<file path="src/rtl/uart_tx_buffered.sv">
// Buffered UART transmitter: byte FIFO feeding a start/data/parity/stop serialiser
// with a runtime-selectable frame format and a per-bit reloaded baud counter.
//
// state    | meaning
// ---------+-------------------------------------------------------------
// S_IDLE   | no frame in progress, waiting for en and a queued byte
// S_START  | start bit (txd low)
// S_DATA   | data bits, LSB first, latched count of 5..8
// S_PARITY | parity bit over the transmitted data bits only
// S_STOP   | one or two stop bits (txd high); tx_done on the last one
module uart_tx_buffered #(
    parameter int FIFO_DEPTH = 8,
    parameter int DIV_W      = 16
) (
    input  logic                          clk,
    input  logic                          rst,
    input  logic                          en,
    input  logic [7:0]                    wr_data,
    input  logic                          wr_valid,
    output logic                          wr_ready,
    input  logic [DIV_W-1:0]              cfg_div,
    input  logic [1:0]                    cfg_dbits,
    input  logic [1:0]                    cfg_par,
    input  logic                          cfg_stop,
    output logic                          txd,
    output logic                          busy,
    output logic                          tx_done,
    output logic [$clog2(FIFO_DEPTH):0]   fifo_count
);

    localparam int AW = $clog2(FIFO_DEPTH);
    localparam int CW = AW + 1;
    localparam logic [CW-1:0] DEPTH_C = CW'(FIFO_DEPTH);

    localparam logic [2:0] S_IDLE   = 3'd0;
    localparam logic [2:0] S_START  = 3'd1;
    localparam logic [2:0] S_DATA   = 3'd2;
    localparam logic [2:0] S_PARITY = 3'd3;
    localparam logic [2:0] S_STOP   = 3'd4;

    logic [7:0]       mem_q [FIFO_DEPTH];
    logic [AW-1:0]    wr_ptr_q, wr_ptr_d;
    logic [AW-1:0]    rd_ptr_q, rd_ptr_d;
    logic [CW-1:0]    count_q, count_d;
    logic [2:0]       state_q, state_d;
    logic [DIV_W-1:0] baud_q, baud_d;
    logic [3:0]       bitcnt_q, bitcnt_d;
    logic [7:0]       shift_q, shift_d;
    logic             par_en_q, par_en_d;
    logic             par_bit_q, par_bit_d;
    logic             stop2_q, stop2_d;
    logic             txd_q, txd_d;

    logic       wr_accept;
    logic       pop;
    logic       can_start;
    logic       bit_end;
    logic [7:0] head;
    logic [3:0] nbits;
    logic [7:0] masked;

    assign wr_ready   = (count_q < DEPTH_C);
    assign wr_accept  = wr_valid && wr_ready;
    assign can_start  = en && (count_q != '0);
    assign bit_end    = (baud_q == '0);
    assign head       = mem_q[rd_ptr_q];
    assign nbits      = 4'd5 + {2'b00, cfg_dbits};
    assign masked     = head & (8'hFF >> (4'd8 - nbits));

    assign txd        = txd_q;
    assign busy       = (state_q != S_IDLE);
    assign tx_done    = (state_q == S_STOP) && bit_end && !stop2_q;
    assign fifo_count = count_q;

    always_comb begin
        state_d   = state_q;
        baud_d    = baud_q;
        bitcnt_d  = bitcnt_q;
        shift_d   = shift_q;
        par_en_d  = par_en_q;
        par_bit_d = par_bit_q;
        stop2_d   = stop2_q;
        pop       = 1'b0;

        if (state_q != S_IDLE) begin
            baud_d = bit_end ? cfg_div : baud_q - DIV_W'(1);
        end

        case (state_q)
            S_IDLE: pop = can_start;
            S_START: begin
                if (bit_end) state_d = S_DATA;
            end
            S_DATA: begin
                if (bit_end) begin
                    shift_d  = shift_q >> 1;
                    bitcnt_d = bitcnt_q - 4'd1;
                    if (bitcnt_q == 4'd1) state_d = par_en_q ? S_PARITY : S_STOP;
                end
            end
            S_PARITY: begin
                if (bit_end) state_d = S_STOP;
            end
            S_STOP: begin
                if (bit_end) begin
                    if (stop2_q) begin
                        stop2_d = 1'b0;
                    end else begin
                        state_d = S_IDLE;
                        pop     = can_start;
                    end
                end
            end
            default: state_d = S_IDLE;
        endcase

        // Frame format is captured here so mid-frame config writes only affect later frames.
        if (pop) begin
            state_d   = S_START;
            baud_d    = cfg_div;
            shift_d   = head;
            bitcnt_d  = nbits;
            par_en_d  = (cfg_par == 2'b01) || (cfg_par == 2'b10);
            par_bit_d = (cfg_par == 2'b01) ? ~^masked : ^masked;
            stop2_d   = cfg_stop;
        end
    end

    always_comb begin
        txd_d = 1'b1;
        case (state_q)
            S_START:  txd_d = 1'b0;
            S_DATA:   txd_d = shift_q[0];
            S_PARITY: txd_d = par_bit_q;
            default:  txd_d = 1'b1;
        endcase
    end

    always_comb begin
        wr_ptr_d = wr_ptr_q + AW'(wr_accept);
        rd_ptr_d = rd_ptr_q + AW'(pop);
        count_d  = count_q + CW'(wr_accept) - CW'(pop);
    end

    always_ff @(posedge clk) begin
        if (wr_accept) mem_q[wr_ptr_q] <= wr_data;
    end

    always_ff @(posedge clk or posedge rst) begin
        if (rst) begin
            wr_ptr_q  <= '0;
            rd_ptr_q  <= '0;
            count_q   <= '0;
            state_q   <= S_IDLE;
            baud_q    <= '0;
            bitcnt_q  <= '0;
            shift_q   <= '0;
            par_en_q  <= 1'b0;
            par_bit_q <= 1'b0;
            stop2_q   <= 1'b0;
            txd_q     <= 1'b1;
        end else begin
            wr_ptr_q  <= wr_ptr_d;
            rd_ptr_q  <= rd_ptr_d;
            count_q   <= count_d;
            state_q   <= state_d;
            baud_q    <= baud_d;
            bitcnt_q  <= bitcnt_d;
            shift_q   <= shift_d;
            par_en_q  <= par_en_d;
            par_bit_q <= par_bit_d;
            stop2_q   <= stop2_d;
            txd_q     <= txd_d;
        end
    end

endmodule
</file>
<file path="config.mk">
export PLATFORM = asap7
export DESIGN_NAME = uart_tx_buffered
export DESIGN_NICKNAME = d
export VERILOG_FILES = /design/src/rtl/uart_tx_buffered.sv
export SDC_FILE = /design/constraint.sdc
export NUM_CORES = 1
export LEC_CHECK = 0
export BUFFER_PORTS_ARGS = -buffer_cell BUFx2_ASAP7_75t_R
export CORE_MARGIN = 2.5
export CORE_UTILIZATION = 42
export CORNER = BC
export CTS_CLUSTER_SIZE = 24
export DETAILED_ROUTE_END_ITERATION = 8
export GPL_ROUTABILITY_DRIVEN = 0
export GPL_TIMING_DRIVEN = 1
export RECOVER_POWER = 100
export SYNTH_ARGS = -nofsm -noshare
export SYNTH_HDL_FRONTEND = slang
export SYNTH_SLANG_ARGS = --single-unit
</file>
<file path="constraint.sdc">
# times in ps, capacitances in fF
create_clock -name clk -period 480 [get_ports clk]
set_input_delay 24 -clock clk [delete_from_list [all_inputs] [get_ports clk]]
set_output_delay 24 -clock clk [all_outputs]
set_load 0.5 [all_outputs]
</file>
# After elaboration in Yosys (flattened, before gate mapping)
# Memories as Yosys holds them, arrays and structs flattened.
# Cells that the tools add are included.
dict set report word_totals {
  input_bits 33
  out_inout_bits 8
  regBits 45
  elab_cells 84
  ramBits 64
  memories 1
}
dict set report op_classes {
  n_addsub 8
  n_lt_le_gt_ge 1
  mux 28
  reduce_logical 19
  n_bitwise 1
  shifts 1
  n_eq_ne 14
}
# memory depth width rd rd_ports_with_merged_regs write_ports line_no
set mem_list {}
lappend mem_list {mem_q 8 8 1 0 1 41} ;# logic [7:0] mem_q [FIFO_DEPTH];
# cell n
set ops {}
lappend ops {{$mux W16} 3}
lappend ops {{$mux W3} 8}
lappend ops {{$mux W8} 3}
lappend ops {{$ne A3 B3 Y1 const B} 6}
lappend ops {{$logic_not A16 Y1} 1}
lappend ops {{$sub A16 B1 Y16 const B} 1}
lappend ops {{$pmux W3 S5} 1}
lappend ops {{$mux W4} 3}
lappend ops {{$and A8 B8 Y8} 1}
lappend ops {{$mux W1} 8}
lappend ops {{$reduce_bool A2 Y1} 4}
lappend ops {{$reduce_xnor A8 Y1} 1}
lappend ops {{$reduce_xor A8 Y1} 1}
lappend ops {{$shr A8 B4 Y8 const A} 1}
lappend ops {{$reduce_and A7 Y1} 1}
lappend ops {{$add A3 B1 Y3} 2}
lappend ops {{$eq A3 B2 Y1 const B} 2}
lappend ops {{$add A3 B2 Y4 const A} 1}
lappend ops {{$add A4 B1 Y4} 1}
lappend ops {{$eq A4 B1 Y1 const B} 1}
lappend ops {{$logic_and A1 B1 Y1} 4}
lappend ops {{$lt A4 B4 Y1 const B} 1}
lappend ops {{$reduce_and A2 Y1} 2}
lappend ops {{$reduce_bool A4 Y1} 1}
lappend ops {{other kinds (14)} 14}

# Longest topological paths before layout
# Gate-level depths: netlist (run 1).
dict set report depth {
  word_depth 7
  depth_mapped 12
  mapped_depth_nobuf 10
}

# Least setup slack after synthesis (run 1)
# OpenSTA, ideal clock, no wires.
dict set report synth_timing {
  path_kind {register to register}
  start {register baud_q[0]}
  end {register count_q[2] (netlist: fifo_count[2])}
  required_time_ps 465.3
  path_stages_with_launch 13
  arrival_time_ps 310.8
  path_buffers 2
  setup_slack_ps 154.5
  cell_sequence {DFFASRHQNx1 > AND5x2 > AND4x2 > AND4x1 > BUFx6f > AND2x4 > OAI21x1 > BUFx6f > XNOR2x2 > OR2x2 > FAx1 > XNOR2x2 > XNOR2x2}
}
dict set report synth_between {
  elab_chain_cells 4
}
# element line_no
set synth_lines {}
lappend synth_lines {{start, declared} 46} ;# logic [DIV_W-1:0] baud_q, baud_d;
lappend synth_lines {{start signal, assigned} 167} ;# baud_q <= baud_d;
lappend synth_lines {{$logic_not A16 Y1} 65} ;# assign bit_end = (baud_q == '0);
lappend synth_lines {{$mux W1} 105} ;# if (bit_end) begin
lappend synth_lines {{$pmux W1 S2} 89} ;# case (state_q)
lappend synth_lines {{$sub A4 B1 Y4} 142} ;# count_d = count_q + CW'(wr_accept) - CW'(pop);
lappend synth_lines {{net count_d[2]} 44} ;# logic [CW-1:0] count_q, count_d;
lappend synth_lines {{end signal, assigned} 165} ;# count_q <= count_d;
lappend synth_lines {{end, declared} 44}
# The timed path passes the listed nets, and every way through them passes these cells.
# A chain may end at the register's enable or synchronous reset.

# Final worst setup path (run 1)
# Same ends and word-level chain as after synthesis.

==> results.toml, run 1 <==
[timing]
drv_slew = 0
timing.final.crit_share = 0.773
slew_headroom = 0.544
setup-tns-final_ps = 0
worst-slew-pin-transition_ps = 146
finalHoldViolations = 0
setup_violations = 0
fin_worst_skew_ps = 6.01
rsz0062_at_grt = "no"
max_freq_mhz = 2700
finalCriticalPeriod_ps = 371

[worst_setup_path]
path_class = "flop to flop"
startpoint_type = "flop"
r2r_cells = 10
worstPathMaxFanout = 13
crit_path_end_kind = "flop"
worstPathRequired_ps = 520
arrival_ps = 411

[clock_network]
cts.path.max_buffers = 2
cts_resized = 0
clkSinkCount = 109
htreeDepth = 3
cts_tree = "built"
clock-root-buffer = "BUFx4"
clk_latency_ps = 54
numCtsBuffers = 9
clk_pin_slew_ps = 31

[placement]
hpwl_mm = 1.14
io_buffers = 40

[global_routing]
grt_pass1_wl_mm = 2.61
track_usage = 0.0544
grt_max_degree = 46
globalRoute.totalOverflow = 0
grt_pass1_vias = 5288

[layout]
syn2layout_area_growth_pct = 13.3
diodes = 0
drive_above_1_share = 0.283
fin_nets = 747

[logic_synthesis]
ys_seq_area_frac = 0.429
ys_async_sr_fraction = 0.413
ys_warn_count = 1
synthCells = 613
syn_area_sq_um = 83.2
ys.flop_type = "DFFHQNx1"
syn_area_per_cell_sq_um = 0.136
yosys.cell_types.count = 34
ys_ff_latch = 109

[route]
firstDrtPassIters = 3
num_vias = 5645
drtAntennaViolNets = 0
drt_iter0_markers = 132
post_drt_wl_per_cell_microns = 1.99
drc_errors = 0
routed_via_density = 6.88
wl_mm = 1.63

[power_and_ir_drop]
power_w = 0.00168
p_leak_nw = 53.9
ir_worst_vdd_mv = 3.78
powerDensity_nw_per_um2 = 17800

[flow_run]
cap_viol_max_count = 0

[floorplanning]
initial_utilization = 0.432
die_y_microns = 19.1
die_w_microns = 19.1
fp.dieArea_sq_um = 364
ioPinCount = 41
core-area_sq_um = 193
fp-row-count = 51

[worst_hold_path]
hp-class = "input pin to flop"
hold_path_depth = 3

[outcome]
outcome = "complete, no violations"
flip-flops by register name, indices dropped and copies added, names as in the netlist, 3 cells and up:
signal	cells
baud_q	16
bitcnt_q	4
fifo_count	4
mem_q	64
rd_ptr_q	3
shift_q	8
state_q	3
wr_ptr_q	3
cell usage after synthesis (all sizes together), types with 2 or more instances:
master / count / share of area
AOI21: 12 / 0.017
AO22: 2 / 0.0032
INV: 41 / 0.022
AO32: 4 / 0.0056
XOR2: 4 / 0.0077
OAI21: 18 / 0.025
BUF: 37 / 0.036
OA211: 23 / 0.032
OR2: 7 / 0.0074
OR3: 25 / 0.026
OA22: 5 / 0.0088
AND3: 17 / 0.018
AND4: 7 / 0.0088
DFFHQN: 64 / 0.22
NAND2: 38 / 0.040
XNOR2: 17 / 0.033
DFFASRHQN: 45 / 0.21
OAI22: 4 / 0.0070
AND5: 6 / 0.011
AOI22: 12 / 0.021
AND2: 32 / 0.034
AO21: 107 / 0.11
OA21: 16 / 0.020
NOR2: 67 / 0.070
worst max-delay path, stage by stage, from the launching register on:
cell	delay [ps]
DFFASRHQNx1	59
AND5x1	40
AND4x1	39
AND4x1	46
AND2x2	27
OAI21x1	29
XNOR2x2	31
OR2x2	19
FAx1	17
XNOR2x2	28
XNOR2x2	20
cells in the final DEF, fill, tap and decap left out, types with 6 or more instances in the layout:
cell	instances
OR2x2	7
OA211x2	23
NOR2x1	67
OA21x2	16
AOI21x1	12
INVx1	40
DFFHQNx1	64
DFFASRHQNx1	45
OAI21x1	18
AND4x1	7
AND2x2	32
OR3x1	25
BUFx2	80
TIEHIx1	45
AND5x1	6
AOI22x1	12
XNOR2x2	17
AO21x1	107
NAND2x1	38
BUFx4	9
AND3x1	17
layout make-up:
class / instances / area (sq um)
Clock buffer: 11 / 1.79
Clock inverter: 5 / 1.63
Fill cell: 996 / 98.4
Inverter: 41 / 1.81
Multi-Input combinational cell: 425 / 42.3
Sequential cell: 109 / 35.7
Tap cell: 102 / 2.97
Tie cell: 45 / 1.97
Timing Repair Buffer: 82 / 6.01
power by group:
part | switching [W] | total (W) | internal (W)
logic | 0.000347 | 0.000782 | 0.000435
clock network | 0.000137 | 0.000251 | 0.000114
registers | 0.000126 | 0.000645 | 0.000519
total | 0.000610 | 0.00168 | 0.00107
final timing paths:
check	from	to	slack [ps]
hold reg to reg	shift_q[1]$_DFFE_PP0P_	shift_q[1]$_DFFE_PP0P_	40
setup reg to reg	baud_q[0]$_DFFE_PP0P_	fifo_count[2]$_DFF_PP0_	109
min in group asynchronous	rst	state_q[2]$_DFFE_PP0P_	16
max in group asynchronous	rst	txd$_DFF_PP1_	414
hold / removal	wr_data[2]	mem_q[3][2]$_DFFE_PP_	1
setup / recovery	baud_q[0]$_DFFE_PP0P_	fifo_count[2]$_DFF_PP0_	109
cell families after synthesis:
logic type	synth area share
flops	0.429
buf+inv	0.0582
compound gates	0.252
xor+xnor	0.0405
fa+ha+maj	0.00245
other cells	0.000526
simple gates	0.217
stage by stage:
stage                      util  hold slack, ps  worst slack (ps)  std cells  instance area [sq um]
final                     0.489            1.32               109        820                   94.2
after global routing      0.489           0.538              97.4        820                   94.2
after CTS                 0.490           0.535               122        818                   94.3
after detailed placement  0.458            38.5               125        765                   88.2
after global placement    0.458            38.6               129        765                   88.2
after floorplan               -            27.0               155        657                   85.1
what timing repair did:
item                                   in CTS  in global routing
hold buffers                               37                  1
setup buffers                               0                  0
endpoints found under the hold margin      82                  1
routing by layer:
metal  up-vias  track usage  wire length (microns)
M5           0       0.0113                     39
M3         229        0.115                    822
M4          25       0.0171                     97
M1        2249            -                      -
M7           -            0                      0
M2        3142        0.118                    671
M6           0            0                      0
Note: power is estimated with default switching activity, not from simulation.
==> run 2: changes to the inputs <==
==> constraint.sdc (replaced) <==
# times in ps, capacitances in fF
create_clock -name clk -period 340 [get_ports clk]
set_input_delay 17 -clock clk [delete_from_list [all_inputs] [get_ports clk]]
set_output_delay 17 -clock clk [all_outputs]
set_load 0.5 [all_outputs]
==> run 2 against run 1 <==
Combinational power rose by 47%. Critical path depth did not move. Non-clock buffer count rose by 32. Clock power rose by 10%. Highest routed layer unchanged. Largest cell class unchanged. Largest power group unchanged. Fmax rose by 15%.
==> results.toml, run 2 (same netlist as run 1, synthesis figures left out) <==
[worst_setup_path]
r2r-end = "par_bit_q$_DFFE_PP0P_"
crit_end = "par_bit_q$_DFFE_PP0P_"
worstPathMaxFanout = 38
worstPathRequired_ps = 378
startpoint_type = "flop"
crit_path_end_kind = "flop"
startpoint = "rd_ptr_q[1]$_DFF_PP0_"
r2r_start = "rd_ptr_q[1]$_DFF_PP0_"
r2r_cells = 10
path_class = "flop to flop"
arrival_ps = 361
ff2ff_setup_slack_ps = 17

[timing]
drv_slew = 0
slew_headroom = 0.595
setup-tns-final_ps = 0
fin_worst_skew_ps = 5.02
finalCriticalPeriod_ps = 323
worst-slew-pin-transition_ps = 130
timing.final.crit_share = 0.951
fin_hold_ws_ps = 2.53
finalHoldViolations = 0
rsz0062_at_grt = "no"
max_freq_mhz = 3090
setup_violations = 0
fin_ws_ps = 16.8

[layout]
syn2layout_area_growth_pct = 14.8
multi_input_area_sq_um = 42.3
diodes = 0
fin_nets = 779
drive_above_1_share = 0.313
n_fill_cell = 1037
final_common_cell = "BUFx2"
final_cell_mix = "BUFx2, AO21x1, NOR2x1, DFFHQNx1"
largest_reg_flops = 64
finish.utilization = 0.496
top_regs = "mem_q x64, baud_q x16, shift_q x8"
regMostFlops = "mem_q"
regArea_sq_um = 35.7

[clock_network]
clk_latency_ps = 53
cts.path.max_buffers = 2
htreeDepth = 3
post-cts-setup-buffers = 0
clock-root-buffer = "BUFx4"
clk_pin_slew_ps = 25
clkSinkCount = 109
numCtsBuffers = 9
cts_tree = "built"

[route]
drc_errors = 0
wl_m4_microns = 122
wl_mm = 1.71
wl_m2_microns = 705
num_vias = 5862
wl_m3_microns = 848
drtAntennaViolNets = 0
firstDrtPassIters = 4
post_drt_wl_per_cell_microns = 2.01
drt_iter0_markers = 109
routed_via_density = 6.88

[floorplanning]
ioPinCount = 41
initial_utilization = 0.432
die_y_microns = 19.1
die_w_microns = 19.1
fp.dieArea_sq_um = 364
core-area_sq_um = 193
fp-row-count = 51

[global_routing]
globalRoute.totalOverflow = 0
grt_max_degree = 39
track_usage = 0.0568
grt_pass1_wl_mm = 2.72
grt_pass1_vias = 5310

[placement]
hpwl_mm = 1.17
dpl_worst_slack_ps = 35.4
io_buffers = 40

[outcome]
outcome = "complete, no violations"

[flow_run]
cap_viol_max_count = 0

[worst_hold_path]
hp-class = "input pin to flop"

[power_and_ir_drop]
ir_worst_vdd_mv = 5.80
p_leak_nw = 54.8
powerDensity_nw_per_um2 = 24300
## run 2: final cells by class
class	instances	share of cell area
Tie cell	45	0.0206
Tap cell	102	0.0311
Clock buffer	11	0.0116
Inverter	41	0.0189
Sequential cell	109	0.374
Clock inverter	5	0.0127
Timing Repair Buffer	114	0.0881
Multi-Input combinational cell	425	0.443
## run 2: through the flow
stage | total power (W) | cells | cell area, sq um
after floorplan | 0.00192 | 657 | 85.1
after global placement | 0.00203 | 773 | 89.0
after detailed placement | 0.00204 | 773 | 89.0
after CTS | 0.00233 | 849 | 95.7
after global routing | 0.00240 | 852 | 95.5
final | 0.00232 | 852 | 95.5
## run 2: report_power, final
group | internal (W) | total, W | switching (W)
sequential | 0.000732 | 0.000891 | 0.000159
clock | 0.0000911 | 0.000277 | 0.000185
combinational | 0.000636 | 0.00115 | 0.000513
## run 2: critical path, cell delays in order, from the launching register on
cell         delay, ps
DFFASRHQNx1         49
BUFx2               51
AND2x2              31
AO21x1              16
OA22x2              19
OA211x2             30
XNOR2x2             22
XNOR2x2             22
XNOR2x2             25
XNOR2x2             20
AO21x1              13
## run 2: repair_timing
item,4_1_cts,5_1_grt
hold buffers,60,3
gates resized for setup,0,0
endpoints found under the hold margin,100,3
## run 2: worst min-delay path by stage
stage | start | endpoint | slack (ps) | depth (start not counted)
after global routing | cfg_div[0] | baud_q[0]$_DFFE_PP0P_ | 0.4 | 4
after CTS | cfg_div[4] | baud_q[4]$_DFFE_PP0P_ | 0.2 | 5
final | cfg_div[2] | baud_q[2]$_DFFE_PP0P_ | 3 | 5
after global placement | cfg_div[8] | baud_q[8]$_DFFE_PP0P_ | 33 | 3
after floorplan | cfg_div[11] | baud_q[11]$_DFFE_PP0P_ | 20 | 2
after detailed placement | cfg_div[11] | baud_q[11]$_DFFE_PP0P_ | 34 | 3
## run 2: layer usage
metal  global-route usage  part of all wire  vias up
M2                  0.126              0.41     3267
M3                  0.117              0.50      247
M6                      0                 0        0
M4                 0.0196             0.071       35
M7                      0                 0        -
M5                 0.0116             0.020        0
M1                      -                 -     2313
==> run 3: changes to the inputs <==
--- a/config.mk
+++ b/config.mk
@@ -13,6 +13,7 @@
 export DETAILED_ROUTE_END_ITERATION = 8
 export GPL_ROUTABILITY_DRIVEN = 0
 export GPL_TIMING_DRIVEN = 1
+export HOLD_SLACK_MARGIN = 5.0
 export RECOVER_POWER = 100
 export SYNTH_ARGS = -nofsm -noshare
 export SYNTH_HDL_FRONTEND = slang
==> run 3 against run 2 <==
Flip-flop and latch count did not move. Via count fell by 0.24%. Final cell count rose by 0.82%. Global-route usage barely moved. Hold slack improved by 5.7 ps. Clock skew fell by 0.064 ps. Wire length rose by 0.70%. Critical endpoint unchanged. Largest cell class unchanged.
==> results.toml, run 3 (same netlist as run 1, synthesis figures left out) <==
[timing]
rsz0062_at_grt = "no"
fin_worst_skew_ps = 4.95
finalCriticalPeriod_ps = 323
fin_hold_ws_ps = 8.22
slew_headroom = 0.593
max_freq_mhz = 3090
setup-tns-final_ps = 0
drv_slew = 0
worst-slew-pin-transition_ps = 130
timing.final.crit_share = 0.951
setup_violations = 0
finalHoldViolations = 0

[route]
wl_mm = 1.72
post_drt_wl_per_cell_microns = 2.01
drtAntennaViolNets = 0
wl_m2_microns = 704
num_vias = 5848
wl_m3_microns = 861
firstDrtPassIters = 4
drt_iter0_markers = 94
wl_m4_microns = 123
drc_errors = 0
routed_via_density = 6.81

[power_and_ir_drop]
p_comb_frac = 0.498
powerDensity_nw_per_um2 = 24200
pwr-share-seq = 0.384
clock_power_share = 0.119
power.switching_w = 0.000859
switching_share = 0.370
ir_worst_vdd_mv = 5.79
p_leak_nw = 55.1
cellInternalPower_w = 0.00146
power_w = 0.00232

[layout]
diodes = 0
fin_nets = 786
multi_input_area_sq_um = 42.3
syn2layout_area_growth_pct = 15.5
drive_above_1_share = 0.320
largest_reg_flops = 64
regArea_sq_um = 35.7
n_fill_cell = 1037
regMostFlops = "mem_q"
final_common_cell = "BUFx2"
final_cell_mix = "BUFx2, AO21x1, NOR2x1, DFFHQNx1"
top_regs = "mem_q x64, baud_q x16, shift_q x8"

[clock_network]
htreeDepth = 3
clk_latency_ps = 53
clock-root-buffer = "BUFx4"
cts.path.max_buffers = 2
clk_pin_slew_ps = 26
cts_tree = "built"
clkSinkCount = 109
numCtsBuffers = 9
post-cts-setup-buffers = 0

[floorplanning]
die_w_microns = 19.1
core-area_sq_um = 193
die_y_microns = 19.1
ioPinCount = 41
initial_utilization = 0.432
fp.dieArea_sq_um = 364
fp-row-count = 51

[worst_setup_path]
arrival_ps = 362
crit_path_end_kind = "flop"
worstPathMaxFanout = 38
path_class = "flop to flop"
worstPathRequired_ps = 378
r2r_cells = 10
startpoint_type = "flop"

[global_routing]
grt_pass1_wl_mm = 2.74
globalRoute.totalOverflow = 0
grt_max_degree = 39
track_usage = 0.0572
grt_pass1_vias = 5355

[placement]
io_buffers = 40
hpwl_mm = 1.17

[outcome]
outcome = "complete, no violations"

[worst_hold_path]
hp-class = "input pin to flop"
hold_path_depth = 4

[flow_run]
cap_viol_max_count = 0
-- run 3: cell count changes in the layout (fill, tap and decap cells not counted) --
cell	before	now
BUFx2	108	115
-- run 3: worst paths after layout --
path	start	slack (ps)	to
min reg2reg	shift_q[2]$_DFFE_PP0P_	39	shift_q[2]$_DFFE_PP0P_
max in group asynchronous	rst	241	rd_ptr_q[2]$_DFF_PP0_
max reg2reg	rd_ptr_q[1]$_DFF_PP0_	17	par_bit_q$_DFFE_PP0P_
max	rd_ptr_q[1]$_DFF_PP0_	17	par_bit_q$_DFFE_PP0P_
min	wr_data[7]	8	mem_q[6][7]$_DFFE_PP_
min in group asynchronous	rst	10	stop2_q$_DFFE_PP0P_
-- run 3: cell type report --
class                           count  share of cell area
Tap cell                          102              0.0310
Tie cell                           45              0.0205
Timing Repair Buffer              121              0.0929
Multi-Input combinational cell    425               0.441
Clock inverter                      5              0.0126
Clock buffer                       11              0.0115
Sequential cell                   109               0.372
Inverter                           41              0.0188
-- run 3: power groups by stage --
stage / logic, W / registers (W) / clock network (W)
2_1_floorplan: 0.00104 / 0.000885 / 0
3_3_place_gp: 0.00112 / 0.000909 / 0
3_5_place_dp: 0.00113 / 0.000911 / 0
4_1_cts: 0.00116 / 0.000894 / 0.000279
5_1_grt: 0.00121 / 0.000903 / 0.000294
6_report: 0.00116 / 0.000891 / 0.000276
-- run 3: routing by layer --
metal	vias up	share of wire	global-route usage
M7	-	0	0
M6	0	0	0
M5	0	0.020	0.0116
M4	35	0.071	0.0195
M3	235	0.50	0.119
M2	3251	0.41	0.126
M1	2327	-	-
-- run 3: timing repair --
action / CTS / global route
hold buffers: 69 / 1
hold endpoints to repair: 103 / 1
resized for setup: 0 / 0
-- run 3: worst max-delay path, cell delays in order (launching register included) --
cell and delay, ps:
DFFASRHQNx1 49, BUFx2 51, AND2x2 31, AO21x1 16, OA22x2 19, OA211x2 30
XNOR2x2 22, XNOR2x2 22, XNOR2x2 25, XNOR2x2 20, AO21x1 13
-- run 3: per-stage QoR --
| stage | cell area, sq um | cells | util | worst slack [ps] |
|---|---|---|---|---|
| 2_1_floorplan | 85.1 | 657 | - | 14.5 |
| 3_3_place_gp | 89.0 | 773 | 0.462 | 38.2 |
| 3_5_place_dp | 89.0 | 773 | 0.462 | 35.4 |
| 4_1_cts | 96.3 | 858 | 0.500 | 29.1 |
| 5_1_grt | 96.0 | 859 | 0.499 | 11.7 |
| 6_report | 96.0 | 859 | 0.499 | 16.8 |
